==> src/rtl/clk_ref_monitor_div.sv <==
// Reference clock monitor with per-channel clock-enable dividers.
// Counts synchronised ref_in rising edges per fixed window, locks after
// LOCK_WIN consecutive in-range windows, and drives N_CH divided enables
// ticked by the reference when locked or by the local clock in holdover.

// One divider channel: counts ticks, pulses ce one cycle after the tick
// that reaches the (possibly just changed) ratio.
module clk_ref_monitor_div_ch #(
  parameter int DIV_W = 8
) (
  input  logic             clk,
  input  logic             reset,
  input  logic             tick,
  input  logic             clr,
  input  logic [DIV_W-1:0] ratio,
  output logic             ce
);
  logic [DIV_W-1:0] cnt;
  logic [DIV_W-1:0] ratio_m1;

  // Ratio 0 behaves like 1; >= compare lets a lowered ratio fire at once.
  assign ratio_m1 = (ratio == '0) ? '0 : ratio - DIV_W'(1);

  // Divider counter and registered enable pulse.
  always_ff @(posedge clk or posedge reset) begin
    if (reset) begin
      cnt <= '0;
      ce  <= 1'b0;
    end else if (clr) begin
      cnt <= '0;
      ce  <= 1'b0;
    end else if (tick) begin
      if (cnt >= ratio_m1) begin
        cnt <= '0;
        ce  <= 1'b1;
      end else begin
        cnt <= cnt + DIV_W'(1);
        ce  <= 1'b0;
      end
    end else begin
      ce <= 1'b0;
    end
  end
endmodule

module clk_ref_monitor_div #(
  parameter int N_CH     = 2,
  parameter int DIV_W    = 8,
  parameter int WIN_CYC  = 1024,
  parameter int REF_MIN  = 240,
  parameter int REF_MAX  = 272,
  parameter int LOCK_WIN = 2
) (
  input  logic                  clk,
  input  logic                  reset,
  input  logic                  ref_in,
  input  logic [N_CH*DIV_W-1:0] div_ratio,
  output logic                  ref_ok,
  output logic [N_CH-1:0]       ce_out,
  output logic [15:0]           edge_count
);
  localparam int WIN_W = (WIN_CYC > 1) ? $clog2(WIN_CYC) : 1;
  localparam int GC_W  = $clog2(LOCK_WIN + 1);
  localparam logic [WIN_W-1:0] WIN_LAST = WIN_W'(WIN_CYC - 1);
  localparam logic [15:0]      REF_LO   = 16'(REF_MIN);
  localparam logic [15:0]      REF_HI   = 16'(REF_MAX);
  localparam logic [GC_W-1:0]  GC_FULL  = GC_W'(LOCK_WIN);

  typedef enum logic {SEARCH = 1'b0, LOCKED = 1'b1} state_t;

  state_t           state;
  logic             sync1, sync2, ref_hist;
  logic             ref_edge;
  logic [WIN_W-1:0] win_cnt;
  logic             win_last;
  logic [15:0]      edge_acc;
  logic [15:0]      edge_tot;
  logic             win_good;
  logic [GC_W-1:0]  good_cnt;
  logic [GC_W-1:0]  good_inc;
  logic             go_lock, go_search, trans;
  logic             tick;

  // Two-flop synchroniser plus history flop for rising-edge detect.
  always_ff @(posedge clk or posedge reset) begin
    if (reset) begin
      sync1    <= 1'b0;
      sync2    <= 1'b0;
      ref_hist <= 1'b0;
    end else begin
      sync1    <= ref_in;
      sync2    <= sync1;
      ref_hist <= sync2;
    end
  end

  assign ref_edge = sync2 & ~ref_hist;
  assign win_last = (win_cnt == WIN_LAST);

  // Count including an edge landing in the current cycle, saturating.
  assign edge_tot = (ref_edge && edge_acc != 16'hFFFF) ? edge_acc + 16'd1 : edge_acc;
  assign win_good = (edge_tot >= REF_LO) && (edge_tot <= REF_HI);
  assign good_inc = (good_cnt == GC_FULL) ? good_cnt : good_cnt + GC_W'(1);

  assign go_lock   = win_last && win_good && (state == SEARCH) && (good_inc == GC_FULL);
  assign go_search = win_last && !win_good && (state == LOCKED);
  assign trans     = go_lock | go_search;

  // Locked: divide the reference; searching: hold over on the local clock.
  assign tick = (state == LOCKED) ? ref_edge : 1'b1;

  // Window counter and per-window edge accumulator; publish total at window end.
  always_ff @(posedge clk or posedge reset) begin
    if (reset) begin
      win_cnt    <= '0;
      edge_acc   <= '0;
      edge_count <= '0;
    end else if (win_last) begin
      win_cnt    <= '0;
      edge_acc   <= '0;
      edge_count <= edge_tot;
    end else begin
      win_cnt  <= win_cnt + WIN_W'(1);
      edge_acc <= edge_tot;
    end
  end

  // Lock FSM with good-window streak and registered ref_ok.
  always_ff @(posedge clk or posedge reset) begin
    if (reset) begin
      state    <= SEARCH;
      good_cnt <= '0;
      ref_ok   <= 1'b0;
    end else if (win_last) begin
      good_cnt <= win_good ? good_inc : '0;
      if (go_lock) begin
        state  <= LOCKED;
        ref_ok <= 1'b1;
      end else if (go_search) begin
        state  <= SEARCH;
        ref_ok <= 1'b0;
      end
    end
  end

  // Divider channels; a state change restarts them and drops that tick.
  for (genvar i = 0; i < N_CH; i++) begin : g_ch
    clk_ref_monitor_div_ch #(.DIV_W(DIV_W)) u_ch (
      .clk   (clk),
      .reset (reset),
      .tick  (tick),
      .clr   (trans),
      .ratio (div_ratio[i*DIV_W +: DIV_W]),
      .ce    (ce_out[i])
    );
  end
endmodule

==> config.mk <==
export PLATFORM = ihp-sg13g2
export DESIGN_NAME = clk_ref_monitor_div
export DESIGN_NICKNAME = d
export VERILOG_FILES = /design/src/rtl/clk_ref_monitor_div.sv
export SDC_FILE = /design/constraint.sdc
export NUM_CORES = 1
export LEC_CHECK = 0
export ABC_CLOCK_PERIOD_IN_PS = 2500
export BUFFER_PORTS_ARGS = -buffer_cell sg13g2_buf_4
export CORE_MARGIN = 25
export CORE_UTILIZATION = 40
export CTS_CLUSTER_DIAMETER = 100
export DETAILED_ROUTE_END_ITERATION = 8
export PLACE_DENSITY = 0.61
export SYNTH_ARGS = -nofsm -noshare
export SYNTH_HDL_FRONTEND = slang
export SYNTH_HIERARCHICAL = 1
export SYNTH_SLANG_ARGS = --single-unit
==> constraint.sdc <==
create_clock -name clk -period 2.5 [get_ports clk]
set_input_delay 0.5 -clock clk [delete_from_list [all_inputs] [get_ports clk]]
set_output_delay 0.5 -clock clk [all_outputs]
set_load 0.03 [all_outputs]
Word-level counts from Yosys, hierarchy flattened

Index checks and enable logic that the tools add are counted.

Bits in registers: 66
Bits in latches: 0
Bits in writable memories: 0
Memory bits (read-only): 0
Bits of input ports: 19
Memories: 0

$add $sub $neg: 7
Multipliers: 0
Divide/modulo/power cells: 0
Magnitude comparators: 4
Equal/unequal tests: 4
Shift-type cells: 0
Multiplexer cells: 22
Bitwise operators: 4
Reductions and logical operators: 13

Operator list:

| kind                                                 | count |
|---|---|
| 2-to-1 mux 8 bit                                     | 8 |
| 2-to-1 mux 16 bit                                    | 2 |
| adder 16 x 1 -> 16 bit, second input constant        | 1 |
| adder 8 x 1 -> 8 bit, second input constant          | 2 |
| >= comparator 16 x 8 -> 1 bit, second input constant | 1 |
| >= comparator 8 bit                                  | 2 |
| <= comparator 16 x 9 -> 1 bit, second input constant | 1 |
| logical NOT 8 bit                                    | 2 |
| inequality test 16 bit, second input constant        | 1 |
| subtractor 8 x 1 -> 8 bit, second input constant     | 2 |
| adder 10 x 1 -> 10 bit, second input constant        | 1 |
| equality test 10 bit, second input constant          | 1 |
| 2-to-1 mux 10 bit                                    | 1 |
| 2-to-1 mux 1 bit                                     | 9 |
| logical AND 1 bit                                    | 7 |
| equality test 2 bit, second input constant           | 2 |
| 2-to-1 mux 2 bit                                     | 2 |
| nonzero test 2 bit                                   | 2 |
| adder 2 x 1 -> 2 bit, second input constant          | 1 |
| inverter 1 bit                                       | 2 |
| AND reduction 2 bit                                  | 1 |
| bitwise AND 1 bit                                    | 1 |
| logical NOT 1 bit                                    | 1 |
| OR 1 bit                                             | 1 |

Longest topological paths before layout

Gate-level depths: netlist (run 1).

Depth in word-level cells: 11
Gate-level depth with buffers: 10

Hierarchy

The synthesis (run 1) kept the hierarchy.

By module, submodules not included:

| module                 | instances | cells each | area each (sq um) | seq. area each (sq um) |
|---|---|---|---|---|
| clk_ref_monitor_div    | 1         | 214        | 3980.7            | 2351.5 |
| clk_ref_monitor_div_ch | 2         | 106        | 1438.8            | 440.9 |

Least setup slack after synthesis (run 1)

No wires, ideal clock.

Path type: in2reg
From: input div_ratio[1]
To: register g_ch[0].u_ch.cnt[0]
Setup time: 0.120 ns
Arrival: 1.487 ns
Path slack: 0.893 ns
Stages: 8
Path buffers: 1
Cell sequence: nor3_2 nor2b_1 a221oi_1 a221oi_1 a221oi_1 buf_4 o21ai_1 nor2b_1

Word-level cells in the longest chain between the ends: 6
Elaborated cells between the ends (all ways): 7
Those cells by class: add/sub: 1; order compare: 1; mux: 4; reduce/logical: 1

Ends and longest elaborated chain:

| item                                                           | RTL line | RTL |
|---|---|---|
| start: declaration                                             | 57       | `input logic [N_CH*DIV_W-1:0] div_ratio,` |
| subtractor 8 x 1 -> 8 bit or logical NOT 8 bit (tied branches) | 22       | `assign ratio_m1 = (ratio == '0) ? '0 : ratio - DIV_W'(1);` |
| 2-to-1 mux 8 bit (*)                                           | 22       |  |
| >= comparator 8 bit (*)                                        | 33       | `if (cnt >= ratio_m1) begin` |
| 2-to-1 mux 8 bit (*)                                           | 33       |  |
| 2-to-1 mux 8 bit (*)                                           | 32       | `end else if (tick) begin` |
| 2-to-1 mux 8 bit (*)                                           | 29       | `end else if (clr) begin` |
| end signal: assignment                                         | 37       | `cnt <= cnt + DIV_W'(1);` |
| end: declaration                                               | 18       | `logic [DIV_W-1:0] cnt;` |

Mark *: on every way between the ends. The rest lies on a longest branch, timed or not. The select of a mux whose other input is x is not followed.
A chain may end at the register's enable or synchronous reset.

Final worst setup path (run 1)

From: register win_cnt[0]
To: register g_ch[0].u_ch.cnt[2]

Word-level cells in the longest chain between the ends: 6
Elaborated cells between the ends (all ways): 9
Those cells by class: eq/ne: 1; mux: 1; bitwise: 1; reduce/logical: 6

Ends and longest elaborated chain:

| item                                                   | RTL line | RTL |
|---|---|---|
| start: declaration                                     | 74       | `logic [WIN_W-1:0] win_cnt;` |
| start signal: assignment                               | 123      | `win_cnt <= win_cnt + WIN_W'(1);` |
| equality test 10 bit (*)                               | 98       | `assign win_last = (win_cnt == WIN_LAST);` |
| logical AND 1 bit (3 in series)                        | 105      | `assign go_lock = win_last && win_good && (state == SEARCH) && (good_inc == GC_FULL);` |
| OR 1 bit (*)                                           | 107      | `assign trans = go_lock \| go_search;` |
| via trans                                              | 81       | `logic go_lock, go_search, trans;` |
| 2-to-1 mux 8 bit or nonzero test 2 bit (tied branches) | --       |  |

Mark *: on every way through the listed nets, which the timed path passes. The rest lies on a longest branch.

==> metrics.md, run 1 <==
| Metric | Value |
|---|---|
| Status | `complete, but fails checks` |
| Failing checks | `max-fanout violations` |
| CORE AREA | `0.0167 mm^2` |
| Worst Tran Pin Value | `0.291 ns` |
| Final core occ | `47.6%` |
| CP endpoint | `g_ch[0].u_ch/cnt[2]$_DFFE_PP0P_` |
| Final period util | `68.5%` |
| Gr usage total | `4.88%` |
| CP Launch Point | `win_cnt[0]$_DFF_PP0_` |
| Critical Path AT | `1.92 ns` |
| Final hold vios | `0` |
| Crit end category | `flip-flop` |
| IO Pins | `38` |
| Power, Total | `0.00300 W` |
| RR Endpoint | `g_ch[0].u_ch/cnt[2]$_DFFE_PP0P_` |
| Initial antenna violation count | `0` |
| Hold Slack | `0.194 ns` |
| Max-fanout violation count | `1` |
| Postcts setup bufs | `0` |
| Drt drc | `0` |
| RSZ-0062 raised after global routing | `no` |
| Synth unique cells | `33` |
| # setup viols final | `0` |
| Synth Register Bits | `66` |
| Die footprint | `0.0327 mm^2` |
| Power Density | `377 mW/mm^2` |
| Antenna diodes | `0` |
| Leak | `587 nW` |
| Wire length after detailed routing | `11.4 mm` |
| Worst path required time | `2.70 ns` |
| Clk pwr share | `27.0%` |
| Largest net degree at the start of global routing | `17` |
| Max Freq | `0.584 GHz` |
| Top cell type's share of synthesized area | `47.1%` |
| Startpoint Class | `flip-flop` |
| Initial DRC count | `190` |
| Top-count cell post-synth | `dfrbpq_1` |
| Die width | `181 um` |
| Synthesized cell area | `0.00686 mm^2` |
| P_int | `0.00236 W` |
| WS Path Type | `flip-flop to flip-flop` |
| Most common library cells after synthesis | `dfrbpq_1 (66), nand2b_1 (37), o21ai_1 (35)` |
| Top post-synthesis cells by area | `dfrbpq_1 (47%), nand2b_1 (4.9%), o21ai_1 (4.6%)` |
| Seq/Total Area, Yosys | `47.1%` |
| Fill count | `1005` |
| Via count | `3109` |
| Number of clock sinks | `66` |
| RePlAce Congestion | `0.479` |
| Post-DRT Antenna Nets | `0` |
| Leading area contributor after synthesis | `dfrbpq_1` |
| Crit Reg-Reg Startpoint | `win_cnt[0]$_DFF_PP0_` |
| Synthesis warning total | `5` |
| Final TNS setup | `0 ns` |
| Syn Nets | `445` |
| Reg2reg setup slack | `0.79 ns` |
| DP HPWL | `8.56 mm` |
| Depth of the most critical reg-to-reg path | `8` |
| Worst IR Drop VDD | `6090 uV` |
| Worst-Skew Late Latency | `0.33 ns` |
| Main synth FF type | `dfrbpq_1` |
| Sequential Area | `0.00323 mm^2` |
| Worst Hold Class | `flip-flop to flip-flop` |
| Routed length per instance | `22.1 um` |
| Metal3 Routed Length | `4.97 mm` |
| Slew margin rel. | `88.4%` |
| Die extent in y | `181 um` |
| Via density | `6.06` |
| Total grt overflow | `0` |
| DRT Metal2 WL | `6.30 mm` |
| Max-cap check violation count | `0` |
| CP max FO | `8` |
| Syn_area_per_cell | `16.1 um^2` |
| PortBufs | `37` |
| Clock transition at path regs | `0.04 ns` |
| Layout area overhead | `16.0%` |
| Seq pwr share | `57.4%` |
| Rows | `34` |
| Starting density of the core | `41.0%` |
| Clk_skew | `0.00729 ns` |
| Sw Share | `21.1%` |
| Multi-input gate area in the final layout | `0.00334 mm^2` |
| Number of global-route vias before repair | `3176` |
| CTS tree | `done` |
| Slew Limit Fails | `0` |
| Syn Inst Count | `426` |
| Share of cells above drive strength 1 | `13.6%` |
| First-pass GRT wire length | `19.1 mm` |
| Clock root cell | `buf_4` |
| DR pass1 iterations | `4` |
| Nets | `520` |
| CTS max path bufs | `2` |
| Total CTS buffers | `17` |
| Tap Cells | `0` |
| Net Switching | `0.000633 W` |
| CTS resizes | `0` |
| Combinational Power Share | `15.6%` |
| Hold buffers post-CTS | `0` |
| Metal4 wire len | `82 um` |
| Period minus WS final | `1.71 ns` |
| Max H-tree Level | `4` |
==> metrics by stage <==
| stage | instances | worst slack [ns] | area [um^2] |
|---|---|---|---|
| after floorplan | 426 | 0.893 | 6860 |
| after global placement | 482 | 0.621 | 7480 |
| after detailed placement | 482 | 0.567 | 7480 |
| after CTS | 513 | 0.744 | 7950 |
| after global routing | 513 | 0.562 | 7950 |
| final | 513 | 0.789 | 7950 |
==> cells in the final DEF, fill, tap and decap left out, types with 11 or more instances in the layout <==
cell type / n
dfrbpq_1: 66
inv_1: 41
buf_4: 38
nand2b_1: 37
o21ai_1: 35
buf_1: 31
nand2_1: 27
nor2_1: 25
a21oi_1: 25
xnor2_1: 18
nor2b_1: 17
a221oi_1: 16
a21o_1: 16
buf_8: 16
nand3b_1: 15
nor3_1: 11
==> state kept, by name, summed over array words and instances, names as in the netlist <==
signal,count
edge_count,16
g_ch.u_ch/cnt,16
sync2,1
good_cnt,2
win_cnt,10
g_ch.u_ch/ce,2
ref_hist,1
ref_ok,1
edge_acc,16
sync1,1
==> cell families (layout without fill, tap and decap cells) <==
logic type / count (synthesis) / count (layout) / synth area share, %
AND/OR/NAND/NOR: 195 / 195 / 27.2
buffers and inverters: 39 / 126 / 4.13
AO/OA/AOI/OAI: 96 / 96 / 15.0
XOR/XNOR: 28 / 28 / 5.93
multiplexers: 2 / 2 / 0.582
flip-flops: 66 / 66 / 47.1
==> how the worst min path moves through the flow <==
stage,start,end,slack [ns],cells after the start
2_1_floorplan,sync1$_DFF_PP0_,sync2$_DFF_PP0_,0.18,0
3_3_place_gp,sync1$_DFF_PP0_,sync2$_DFF_PP0_,0.19,0
3_5_place_dp,sync1$_DFF_PP0_,sync2$_DFF_PP0_,0.19,0
4_1_cts,sync1$_DFF_PP0_,sync2$_DFF_PP0_,0.20,0
5_1_grt,sync1$_DFF_PP0_,sync2$_DFF_PP0_,0.21,0
6_report,sync1$_DFF_PP0_,sync2$_DFF_PP0_,0.19,0
==> per-layer routing <==
layer,global-route usage [%],up-vias,part of all wire [%]
Metal1,-,1706,-
Metal2,12.4,1377,55
Metal5,0,-,0
Metal4,0,0,0.72
Metal3,7.65,26,44
==> power by group through the flow <==
stage	combinational [W]	sequential (W)	clock, W
after floorplan	0.000351	0.00172	0
after global placement	0.000459	0.00173	0
after detailed placement	0.000466	0.00173	0
after CTS	0.000470	0.00172	0.000827
after global routing	0.000527	0.00174	0.000878
final	0.000469	0.00172	0.000808
==> worst max-delay path, stage by stage (launching register included) <==
cell and delay [ns]:
dfrbpq_1 0.23, and4_1 0.22, nand3_1 0.16, nor2_2 0.13, nand3_1 0.10, buf_1 0.17, a21oi_1 0.28, buf_1 0.24
a21oi_1 0.06
==> final cells by class <==
class / instances / share of cell area, %
Timing Repair Buffer: 68 / 9.58
Clock inverter: 14 / 0.958
Clock buffer: 17 / 4.93
Sequential cell: 66 / 40.7
Multi-Input combinational cell: 321 / 42.0
Inverter: 27 / 1.85
Power figures use the tool's default switching activity.
==> run 2, diff against run 1 <==
- ABC_CLOCK_PERIOD_IN_PS: 2500 -> 1530
- PLACE_DENSITY: 0.61 -> 0.64
- clock period: 2.5 -> 1.53 ns (I/O delays scaled with it)
==> run 2 against run 1 <==
The flow still finishes with violations (max-fanout violations). Die area unchanged. Worst hold slack worse by 0.13 ns. Total power up 66%. Routed wire length up 5.8%. Worst setup slack worse by 0.67 ns. Clock skew down 0.0024 ns. Largest power group unchanged.
==> metrics.md, run 2 (synthesis results as in run 1) <==
| Metric | Value |
|---|---|
| Status | `complete, but fails checks` |
| Failing checks | `max-fanout violations` |
| Worst IR Drop VDD | `15500 uV` |
| Sequential Area | `0.00324 mm^2` |
| DR pass1 iterations | `4` |
| Most frequent cells in the layout | `dfrbpq_1 (63), buf_1 (53), inv_1 (41), buf_4 (41), nand2b_1 (37)` |
| Antenna diodes | `0` |
| Rows | `34` |
| Initial antenna violation count | `0` |
| DP HPWL | `9.26 mm` |
| Final Instance Area | `0.00836 mm^2` |
| Die footprint | `0.0327 mm^2` |
| Startpoint Class | `flip-flop` |
| Net Switching | `0.00107 W` |
| Sw Share | `21.5%` |
| Clock transition at path regs | `0.03 ns` |
| Area after DPL | `0.00783 mm^2` |
| Layout area overhead | `21.9%` |
| Critical Path AT | `1.62 ns` |
| Metal3 Routed Length | `5.12 mm` |
| PortBufs | `37` |
| Worst-Skew Late Latency | `0.33 ns` |
| Clock root cell | `buf_4` |
| First-pass GRT wire length | `20.1 mm` |
| Post-DRT Antenna Nets | `0` |
| Max H-tree Level | `4` |
| Dpl cells | `517` |
| Top Registers | `edge_acc x16, edge_count x16, g_ch.u_ch/cnt x16` |
| Seq pwr share | `56.6%` |
| CP Launch Point | `edge_acc[0]$_DFF_PP0_` |
| Power, Total | `0.00497 W` |
| Leak | `567 nW` |
| Fill count | `979` |
| Hold path start | `ref_in` |
| Final period util | `92.0%` |
| IO Pins | `38` |
| Metal4 wire len | `208 um` |
| Number of global-route vias before repair | `3353` |
| Nets | `560` |
| Combinational Power Share | `16.7%` |
| Worst Tran Pin Value | `0.286 ns` |
| Number of clock sinks | `66` |
| WS Path Type | `flip-flop to flip-flop` |
| Die extent in y | `181 um` |
| DRT Metal2 WL | `6.69 mm` |
| Die width | `181 um` |
| RePlAce Congestion | `0.470` |
| Via count | `3285` |
| CTS max path bufs | `2` |
| Worst path required time | `1.74 ns` |
| Final TNS setup | `0 ns` |
| Clk_skew | `0.00493 ns` |
| Crit end category | `flip-flop` |
| Worst Hold Class | `input pin to flip-flop` |
| Gr usage total | `5.14%` |
| Max-fanout violation count | `1` |
| Largest net degree at the start of global routing | `17` |
| Slew Limit Fails | `0` |
| Final hold vios | `0` |
| Starting density of the core | `41.0%` |
| Slew margin rel. | `88.6%` |
| CTS tree | `done` |
| Period minus WS final | `1.41 ns` |
| Total CTS buffers | `17` |
| Non-Filler Instances | `553` |
| CORE AREA | `0.0167 mm^2` |
| Max Freq | `0.711 GHz` |
| Routed length per instance | `21.7 um` |
| Max-cap check violation count | `0` |
| Tap Cells | `0` |
| # setup viols final | `0` |
| Wire length after detailed routing | `12.0 mm` |
| Clk pwr share | `26.7%` |
| Multi-input gate area in the final layout | `0.00335 mm^2` |
| Initial DRC count | `188` |
| Total grt overflow | `0` |
| Power Density | `594 mW/mm^2` |
| Drt drc | `0` |
| Commonest non-fill, non-tap cell in the layout | `dfrbpq_1` |
| Crit Reg-Reg Startpoint | `edge_acc[0]$_DFF_PP0_` |
| CP max FO | `8` |
| Via density | `5.94` |
| Uppermost routed layer | `Metal4` |
| Share of cells above drive strength 1 | `16.6%` |
| P_int | `0.00390 W` |
-- run 2: changes by cell type in the layout (fill, tap and decap cells not counted), sizes merged --
| cell | delta |
|---|---|
| buf | +40 |
-- run 2: repair_timing --
| action | CTS | global route |
|---|---|---|
| hold buffers | 0 | 0 |
| setup buffers | 0 | 5 |
| hold endpoints to repair | 0 | 0 |
| setup endpoints to repair | 0 | 24 |
| resized for setup | 0 | 6 |
-- run 2: final cells by class --
class,count,area share [%]
flip-flops and latches,66,38.7
multi-input cells,321,40.1
repair buffers,108,13.9
inverters,27,1.76
clock inverters,14,0.911
clock buffers,17,4.69
-- run 2: layer usage --
metal	global-route usage [%]	vias up
Metal1	-	1792
Metal2	13.3	1450
Metal3	7.84	43
Metal4	0	0
Metal5	0	-
-- run 2: final timing paths --
kind                       slack (ns)  cells past startpoint                         endpoint
max reg2reg                      0.12                      9  g_ch[0].u_ch/cnt[1]$_DFFE_PP0P_
max in group asynchronous        0.85                      4           edge_acc[14]$_DFF_PP0_
max                              0.12                      9  g_ch[0].u_ch/cnt[1]$_DFFE_PP0P_
min                              0.06                      1                  sync1$_DFF_PP0_
min reg2reg                      0.19                      0                  sync2$_DFF_PP0_
min in group asynchronous        0.19                      2        g_ch[1].u_ch/ce$_DFF_PP0_
-- run 2: power groups by stage --
stage          clock network, W  registers, W  logic (W)
2_1_floorplan                 0       0.00281   0.000573
3_3_place_gp                  0       0.00282   0.000784
3_5_place_dp                  0       0.00283   0.000816
4_1_cts                 0.00136       0.00281   0.000819
5_1_grt                 0.00143       0.00284   0.000926
6_report                0.00133       0.00281   0.000828
-- run 2: worst max-delay path: stages (launching register included) --
cell and delay [ns]:
dfrbpq_1 0.21, and4_2 0.23, nand2_2 0.09, a221oi_1 0.18
buf_1 0.12, a22oi_1 0.06, a21oi_1 0.09, buf_4 0.13
buf_4 0.12, a21oi_1 0.04
-- run 2: through the flow --
step           hold WS [ns]  util, %  setup WS, ns
2_1_floorplan         0.184        -         0.117
3_3_place_gp          0.185     46.9       -0.0629
3_5_place_dp          0.184     46.9       -0.0836
4_1_cts              0.0471     49.7        0.0223
5_1_grt              0.0268     50.0      -0.00639
6_report             0.0591     50.0         0.123
==> run 3, diff against run 2 <==
- CORE_UTILIZATION: 40 -> 54
- PLACE_DENSITY: 0.64 -> 0.78
==> run 3 against run 2 <==
The flow still finishes with violations (max-fanout violations). Worst hold slack got worse by 0.0069 ns. Count of clock-buffer cells in the layout unchanged. Register-to-register slack got worse by 0.08 ns. Total power increased by 0.98%. Critical path type unchanged. Critical endpoint is now g_ch[0].u_ch/cnt[7]$_DFFE_PP0P_. Largest cell class unchanged.
==> metrics.md, run 3 (synthesis results as in run 1) <==
| Metric | Value |
|---|---|
| Tap Cells | `0` |
| Max Freq | `0.672 GHz` |
| Wire length after detailed routing | `12.5 mm` |
| Drt drc | `0` |
| Metal3 Routed Length | `5.20 mm` |
| Total grt overflow | `0` |
| IO Pins | `38` |
| Rows | `29` |
| Clock root cell | `buf_4` |
| Critical Path AT | `1.70 ns` |
| Number of global-route vias before repair | `3510` |
| Slew margin rel. | `90.1%` |
| Initial antenna violation count | `0` |
| Crit end category | `flip-flop` |
| Status | `complete, but fails checks` |
| Max-fanout violation count | `1` |
| CP max FO | `8` |
| Final worst slack | `0.0409 ns` |
| Period minus WS final | `1.49 ns` |
| Worst path required time | `1.74 ns` |
| Routed length per instance | `22.0 um` |
| Die width | `163 um` |
| Power Density | `591 mW/mm^2` |
| First-pass GRT wire length | `20.6 mm` |
| Clk_skew | `0.00678 ns` |
| DR pass1 iterations | `4` |
| Die footprint | `0.0265 mm^2` |
| Die extent in y | `163 um` |
| Commonest non-fill, non-tap cell in the layout | `buf_1` |
| Startpoint Class | `flip-flop` |
| RePlAce Congestion | `0.499` |
| Share of cells above drive strength 1 | `17.8%` |
| WS Path Type | `flip-flop to flip-flop` |
| Worst Tran Pin Value | `0.248 ns` |
| Hold Slack | `0.0522 ns` |
| Delay of the slowest cell on the worst path | `0.22 ns` |
| Gr usage total | `6.66%` |
| Metal4 wire len | `393 um` |
| CTS tree | `done` |
| DP HPWL | `9.24 mm` |
| Via count | `3463` |
| Max H-tree Level | `4` |
| Largest net degree at the start of global routing | `17` |
| Slowest stage cell on the critical path | `dfrbpq_2` |
| Final Instance Area | `0.00849 mm^2` |
| Worst-Skew Late Latency | `0.34 ns` |
| Leak | `293 nW` |
| Final period util | `97.3%` |
| Final hold vios | `0` |
| # setup viols final | `0` |
| Pre-CTS setup slack | `-0.0810 ns` |
| Number of clock sinks | `66` |
| Worst IR Drop VDD | `6400 uV` |
| CTS max path bufs | `2` |
| Via density | `6.09` |
| CORE AREA | `0.0123 mm^2` |
| Area after DPL | `0.00787 mm^2` |
| Max-cap check violation count | `0` |
| Most frequent cells in the layout | `buf_1 (67), dfrbpq_1 (61), buf_4 (42)` |
| Failing checks | `max-fanout violations` |
| Final TNS setup | `0 ns` |
| Worst Hold Class | `input pin to flip-flop` |
| Clock transition at path regs | `0.03 ns` |
| Post-DRT Antenna Nets | `0` |
| Critical-path cell list | `and4_2, nand2_2, buf_1, a221oi_1, nor2b_1, a22oi_1, a21oi_2, buf_4, a21oi_1` |
| RSZ-0062 raised after global routing | `yes` |
| Initial DRC count | `223` |
| Starting density of the core | `55.9%` |
| Slew Limit Fails | `0` |
| Total CTS buffers | `17` |
| Nets | `576` |
| DRT Metal2 WL | `6.93 mm` |
| Antenna diodes | `0` |
| PortBufs | `37` |
| Top Registers | `edge_acc x16, edge_count x16, g_ch.u_ch/cnt x16` |
| Layout area overhead | `23.8%` |
run 3: cell count changes in the layout (fill, tap and decap cells not counted):
cell | previous run | this run
a21oi_1 | 25 | 20
a21oi_2 | 1 | 6
dfrbpq_1 | 63 | 61
buf_4 | 41 | 42
dfrbpq_2 | 3 | 5
buf_1 | 53 | 67
buf_8 | 20 | 18
buf_2 | 11 | 14
run 3: metrics by stage:
stage / std cells / total power (W) / util [%]
floorplan: 426 / 0.00339 / -
global placement: 527 / 0.00361 / 64.2
detailed placement: 527 / 0.00366 / 64.2
CTS: 558 / 0.00499 / 68.1
global route: 569 / 0.00525 / 69.2
finish: 569 / 0.00502 / 69.2
run 3: final timing paths:
check / depth (start not counted) / slack, ns / startpoint / to
worst min-delay path: 1 / 0.05 / ref_in / sync1$_DFF_PP0_
min in group asynchronous: 2 / 0.19 / reset / g_ch[1].u_ch/ce$_DFF_PP0_
max in group asynchronous: 4 / 0.77 / reset / edge_acc[7]$_DFF_PP0_
worst max-delay path: 9 / 0.04 / edge_acc[2]$_DFF_PP0_ / g_ch[0].u_ch/cnt[7]$_DFFE_PP0P_
worst min register to register: 0 / 0.19 / sync1$_DFF_PP0_ / sync2$_DFF_PP0_
worst max register to register: 9 / 0.04 / edge_acc[2]$_DFF_PP0_ / g_ch[0].u_ch/cnt[7]$_DFFE_PP0P_
run 3: where the power goes:
group,switching [W],internal [W],total [W]
Combinational,0.000414,0.000465,0.000879
Sequential,0.000171,0.00265,0.00282
Clock,0.000506,0.000815,0.00132
Total,0.00109,0.00393,0.00502
run 3: critical path: cells and delay by family (launching register included):
family | cells | cell delay (ns)
AOI/OAI and AO/OA | 4 | 0.46
DFF | 1 | 0.22
buffers and inverters | 2 | 0.26
and+or+nand+nor | 3 | 0.44
run 3: final cells by class:
type	count	area [um^2]
clock inverter	14	76.2
fill	576	3770
sequential	66	3240
timing repair buffer	124	1260
multi-input combinational	321	3380
inverter	27	147
clock buffer	17	392
run 3: what timing repair did:
| item | in CTS | in global routing |
|---|---|---|
| hold buffers | 0 | 0 |
| setup endpoints to repair | 15 | 40 |
| gates resized for setup | 1 | 19 |
| setup buffers | 0 | 11 |
| gates cloned | 0 | 0 |
| pin swaps | 0 | 8 |
run 3: layer usage:
metal,vias up,global-route usage (%),share of wire (%)
Metal3,84,10.2,42
Metal1,1826,-,-
Metal2,1553,16.9,55
Metal5,-,0,0
Metal4,0,0.413,3.1
